<file path="config.mk">
export PLATFORM = asap7
export DESIGN_NAME = branch_sequencer
export DESIGN_NICKNAME = d
export VERILOG_FILES = /design/src/rtl/branch_sequencer.sv
export SDC_FILE = /design/constraint.sdc
export NUM_CORES = 1
export LEC_CHECK = 0
export BUFFER_PORTS_ARGS = -buffer_cell BUFx2_ASAP7_75t_R
export CAP_MARGIN = 15
export CORE_ASPECT_RATIO = 0.75
export CORE_MARGIN = 1.5
export CORE_UTILIZATION = 30
export CORNER = WC
export CTS_CLUSTER_DIAMETER = 8
export CTS_CLUSTER_SIZE = 28
export DETAILED_ROUTE_END_ITERATION = 12
export PLACE_DENSITY = 0.79
export SYNTH_ARGS = -nofsm -noshare
export SYNTH_HDL_FRONTEND = slang
export SYNTH_SLANG_ARGS = --single-unit
</file>
<file path="constraint.sdc">
# times in ps, capacitances in fF
create_clock -name clock -period 955 [get_ports clock]
set_clock_uncertainty 5 [all_clocks]
set_input_delay 143.25 -clock clock [delete_from_list [all_inputs] [get_ports clock]]
set_output_delay 143.25 -clock clock [all_outputs]
set_load 1 [all_outputs]
</file>
<file path="src/rtl/branch_sequencer.sv">
// branch_sequencer
//   Steps the datapath through a conditional branch: read the condition
//   register (RD), move PC into Y (ADDR), add the immediate offset (CALC),
//   then load PC from Zlow only when the branch condition held (COMMIT).
//
// Parameters
//   BR_OPCODE  branch opcode compared against ir[31:27]
//   C2_LSB     LSB of the 2-bit condition field ir[C2_LSB+1:C2_LSB]
//
// Ports
//   clock        single clock, rising-edge
//   reset        synchronous active-high reset
//   start        one-cycle request to run the branch held in ir
//   ir           instruction word, sampled only when start is accepted
//   bus_mux_out  datapath bus, evaluated at the end of RD
//   gra, r_out, con_in                RD strobes
//   pc_out, y_in                      ADDR strobes
//   c_out, alu_add, z_in              CALC strobes
//   zlow_out, pc_in                   COMMIT strobes, only for a taken branch
//   busy         high in every state except IDLE
//   done         one-cycle pulse in COMMIT
//   taken        registered branch condition, valid ADDR..COMMIT and held
//   err          registered one-cycle pulse for a start with a wrong opcode
//
// Optional feature (macro BRANCH_STATS_EN)
//   taken_count, not_taken_count  16-bit wrapping counters of completed
//   branches, cleared by reset. Absent entirely when the macro is undefined.
//
// States
//   state  | meaning
//   IDLE   | waiting for start with a matching opcode
//   RD     | condition register on the bus, CON flag evaluated
//   ADDR   | PC driven onto the bus, loaded into Y
//   CALC   | immediate added to Y, result captured in Z
//   COMMIT | PC loaded from Zlow if taken; done pulse

module branch_sequencer #(
  parameter logic [4:0] BR_OPCODE = 5'b10011,
  parameter int         C2_LSB    = 19
) (
  input  logic        clock,
  input  logic        reset,
  input  logic        start,
  input  logic [31:0] ir,
  input  logic [31:0] bus_mux_out,
  output logic        gra,
  output logic        r_out,
  output logic        con_in,
  output logic        pc_out,
  output logic        y_in,
  output logic        c_out,
  output logic        alu_add,
  output logic        z_in,
  output logic        zlow_out,
  output logic        pc_in,
  output logic        busy,
  output logic        done,
  output logic        taken,
  output logic        err
`ifdef BRANCH_STATS_EN
  ,
  output logic [15:0] taken_count,
  output logic [15:0] not_taken_count
`endif
);

  typedef enum logic [2:0] {
    IDLE   = 3'd0,
    RD     = 3'd1,
    ADDR   = 3'd2,
    CALC   = 3'd3,
    COMMIT = 3'd4
  } stateT;

  stateT       state;
  stateT       nextState;
  logic [1:0]  c2;
  logic        opMatch;
  logic        accept;
  logic        condMet;
  logic        unusedIrBits;

  assign opMatch = (ir[31:27] == BR_OPCODE);
  assign accept  = (state == IDLE) && start && opMatch;

  // Only the opcode and condition fields of ir matter here.
  assign unusedIrBits = ^ir;

  always_comb begin
    condMet = 1'b0;
    case (c2)
      2'b00: condMet = ~|bus_mux_out;
      2'b01: condMet = |bus_mux_out;
      2'b10: condMet = ~bus_mux_out[31];
      2'b11: condMet = bus_mux_out[31];
      default: condMet = 1'b0;
    endcase
  end

  always_ff @(posedge clock) begin
    if (reset) begin
      state <= IDLE;
      c2    <= 2'b00;
      taken <= 1'b0;
      err   <= 1'b0;
    end else begin
      state <= nextState;
      // A start is only judged in IDLE; while busy it is silently dropped.
      err   <= (state == IDLE) && start && !opMatch;
      if (accept) begin
        c2    <= ir[C2_LSB +: 2];
        taken <= 1'b0;
      end
      // RD always exits to ADDR, so this is the single bus sample point.
      if (state == RD) begin
        taken <= condMet;
      end
    end
  end

  always_comb begin
    nextState = state;
    gra       = 1'b0;
    r_out     = 1'b0;
    con_in    = 1'b0;
    pc_out    = 1'b0;
    y_in      = 1'b0;
    c_out     = 1'b0;
    alu_add   = 1'b0;
    z_in      = 1'b0;
    zlow_out  = 1'b0;
    pc_in     = 1'b0;
    done      = 1'b0;
    busy      = (state != IDLE);
    case (state)
      IDLE: begin
        if (accept) begin
          nextState = RD;
        end
      end
      RD: begin
        gra       = 1'b1;
        r_out     = 1'b1;
        con_in    = 1'b1;
        nextState = ADDR;
      end
      ADDR: begin
        pc_out    = 1'b1;
        y_in      = 1'b1;
        nextState = CALC;
      end
      CALC: begin
        c_out     = 1'b1;
        alu_add   = 1'b1;
        z_in      = 1'b1;
        nextState = COMMIT;
      end
      COMMIT: begin
        done      = 1'b1;
        zlow_out  = taken;
        pc_in     = taken;
        nextState = IDLE;
      end
      default: begin
        nextState = IDLE;
      end
    endcase
  end

`ifdef BRANCH_STATS_EN
  always_ff @(posedge clock) begin
    if (reset) begin
      taken_count     <= 16'd0;
      not_taken_count <= 16'd0;
    end else if (state == COMMIT) begin
      if (taken) begin
        taken_count <= taken_count + 16'd1;
      end else begin
        not_taken_count <= not_taken_count + 16'd1;
      end
    end
  end
`endif

endmodule

</file>
==> results.cfg <==
[outcome]
status = finished, final reports clean

[detailed_routing]
post_drt_wl_per_cell_um = 1.57
drtIter0Drc = 8
vias = 750
dr.pass1.iters = 2
drtAntennaViolNets = 0
wl_um = 217
drc_errors = 0
vias_per_cell = 5.43

[critical_path]
cp-endpoint = taken
r2r-end = taken
critical_path_class = primary input to flop
worst-path-stages = 7
path_buf_inv = 1
rrSetupSlack_ps = 601
path_max_fanout = 1
r2r_start = c2[1]
cp_cell_sequence = BUFx2, OR4x1, OR5x1, OR4x1, OAI22x1, XNOR2x1, AO32x1
crit_family = simple AND/OR/NAND/NOR gates
startpoint = bus_mux_out[13]
critical_path_arrival_ps = 462
end_kind = flop
cpMaxStageDelayCell = OR5x1
worst_path_most_repeated_cell = OR4x1
start_kind = primary input
cp_data_required_time_ps = 985
r2r_cells = 6
max_stage_delay_ps = 74

[flow_run]
maxCapViolCount = 0

[timing]
fmax_ghz = 2.31
drv_slew = 0
setup_viol = 0
slew_headroom_pct = 77.9
worst_pin_slew_ps = 70.7
hold_viol = 0
period_minus_slack_ps = 432
rsz0062_at_grt = false
tns_ps = 0
period_share_pct = 45.2

[synthesis]
syn-cell-area_um2 = 6.77
synthTopCellsByArea = DFFHQNx1 30%, BUFx2 9.7%, OR4x1 9.1%
syn_inst = 62
synthesis.nets = 129
synth_async_sr_flop_share_pct = 0
yosys_warnings = 1
yosysSeqAreaShare_pct = 30.2
yosysMostFrequentCell = INVx1
synth_flop_cell = DFFHQNx1
ys_types = 20
yosysTopAreaCellShare_pct = 30.2
synth.ff_latch_count = 7
synth.largest_area_cell = DFFHQNx1
synthTopCellsByCount = 11 x INVx1, 9 x BUFx2, 7 x DFFHQNx1
synth_area_per_cell_um2 = 0.109

[cts]
cts.clk_slew.worst_paths_ps = 23
numCtsBuffers = 3
cts-root-buf = BUFx2
h-tree-depth = 1
cts_tree = built
ctsHoldBuffers = 0
cts.repair.resized = 0
clkSinkCount = 7
cts_setup_buffers = 0
cts_buffer_depth = 2
insertion_delay_ps = 54

[finish]
n_antenna_cell = 0
fin_cells = 138
fin_nets = 178
multiInputGateArea_um2 = 3.28
seqCellArea_um2 = 2.04
drive_gt1_share_pct = 59.1
syn2layout_area_growth_pct = 62.5
fillers = 130

[place]
placement.io_buffers = 55
dpl.hpwl_um = 207
placedCellCount = 134
gp_congestion = 0.498

[floorplan]
die_y_um = 7.11
io_pins = 81
die-area_um2 = 60.3
start_util_pct = 32.8
core_um2 = 20.6
row_count = 14
fp.dieW_um = 8.48

[global_routing]
gr-usage-all-layers_pct = 4.44
grt_pass1_wl_um = 323
grt_max_degree = 7
grt_pass1_vias = 822
overflow = 0

[power]
p_leak_nw = 147
vdd_drop_max_mv = 0.761
power_density_nw_per_um2 = 1450

[hold_path]
holdPathStages = 1
hp-class = flop to flop
## cell type report
type | count | share of cell area, %
sequential | 7 | 18.6
inverter | 12 | 5.04
tap | 28 | 7.43
multi-input combinational | 32 | 29.8
timing repair buffer | 55 | 36.5
clock buffer | 4 | 2.65
## through the flow
| stage | util, % | hold WS [ps] | setup WS [ps] | power [mW] | instance area [um^2] |
|---|---|---|---|---|---|
| after CTS | 53.3 | 93.3 | 521 | 0.0160 | 11.0 |
| after detailed placement | 51.9 | 97.5 | 458 | 0.0105 | 10.7 |
| final | 53.3 | 94.4 | 523 | 0.0160 | 11.0 |
| after floorplan | - | 92.9 | 468 | 0.00802 | 6.77 |
| after global routing | 53.3 | 96.2 | 506 | 0.0165 | 11.0 |
| after global placement | 51.9 | 96.7 | 459 | 0.0104 | 10.7 |
## per-layer routing
metal,vias to the layer above,wire (um),GRT usage [%]
M1,300,-,-
M2,330,50,5.57
M3,71,94,7.71
M4,49,26,3.31
M5,0,46,5.84
M6,0,0,0
M7,-,0,0
## registers in the layout (all words and copies together) (netlist names)
register and flops:
state 3, taken 1, err 1, c2 2
## cells by family (layout without fill, tap and decap cells)
kind of cell | count (synthesis) | count (layout) | share of synthesized area (%)
compound gates | 6 | 6 | 10.6
xor+xnor | 1 | 1 | 2.59
buf+inv | 23 | 71 | 21.3
flops | 7 | 7 | 30.2
simple gates | 25 | 25 | 35.3
## cells in the final DEF, fill, tap and decap left out
cell and n:
BUFx2 59, INVx1 11, DFFHQNx1 7, AND3x1 6
OR4x1 6, NAND2x1 4, OR5x1 3, OR3x1 3
OA211x2 2, INVx3 1, AND2x2 1, OR3x2 1
AOI21x1 1, OA21x2 1, OAI22x1 1, XNOR2x1 1
AO32x1 1, AND4x1 1
## worst min path at each step
stage / slack, ps / startpoint / to
final: 94 / state[2] / state[0]
after global routing: 96 / state[2] / state[0]
after CTS: 93 / state[2] / state[0]
after detailed placement: 98 / state[2] / state[0]
after global placement: 97 / state[2] / state[0]
after floorplan: 93 / state[0] / state[0]
## power by group
group / leakage (nW) / switching, mW / total, mW / internal [mW]
Combinational: 125 / 0.000953 / 0.00319 / 0.00212
Sequential: 17.9 / 0.0000581 / 0.00703 / 0.00695
Clock: 3.77 / 0.00247 / 0.00575 / 0.00327
## worst register-to-register path, stage by stage (launching register included)
cell      delay [ps]
DFFHQNx1          94
INVx1             19
OR5x1             61
OR4x1             56
OAI22x1           27
XNOR2x1           36
AO32x1            37
(Power assumes the default switching activity.)
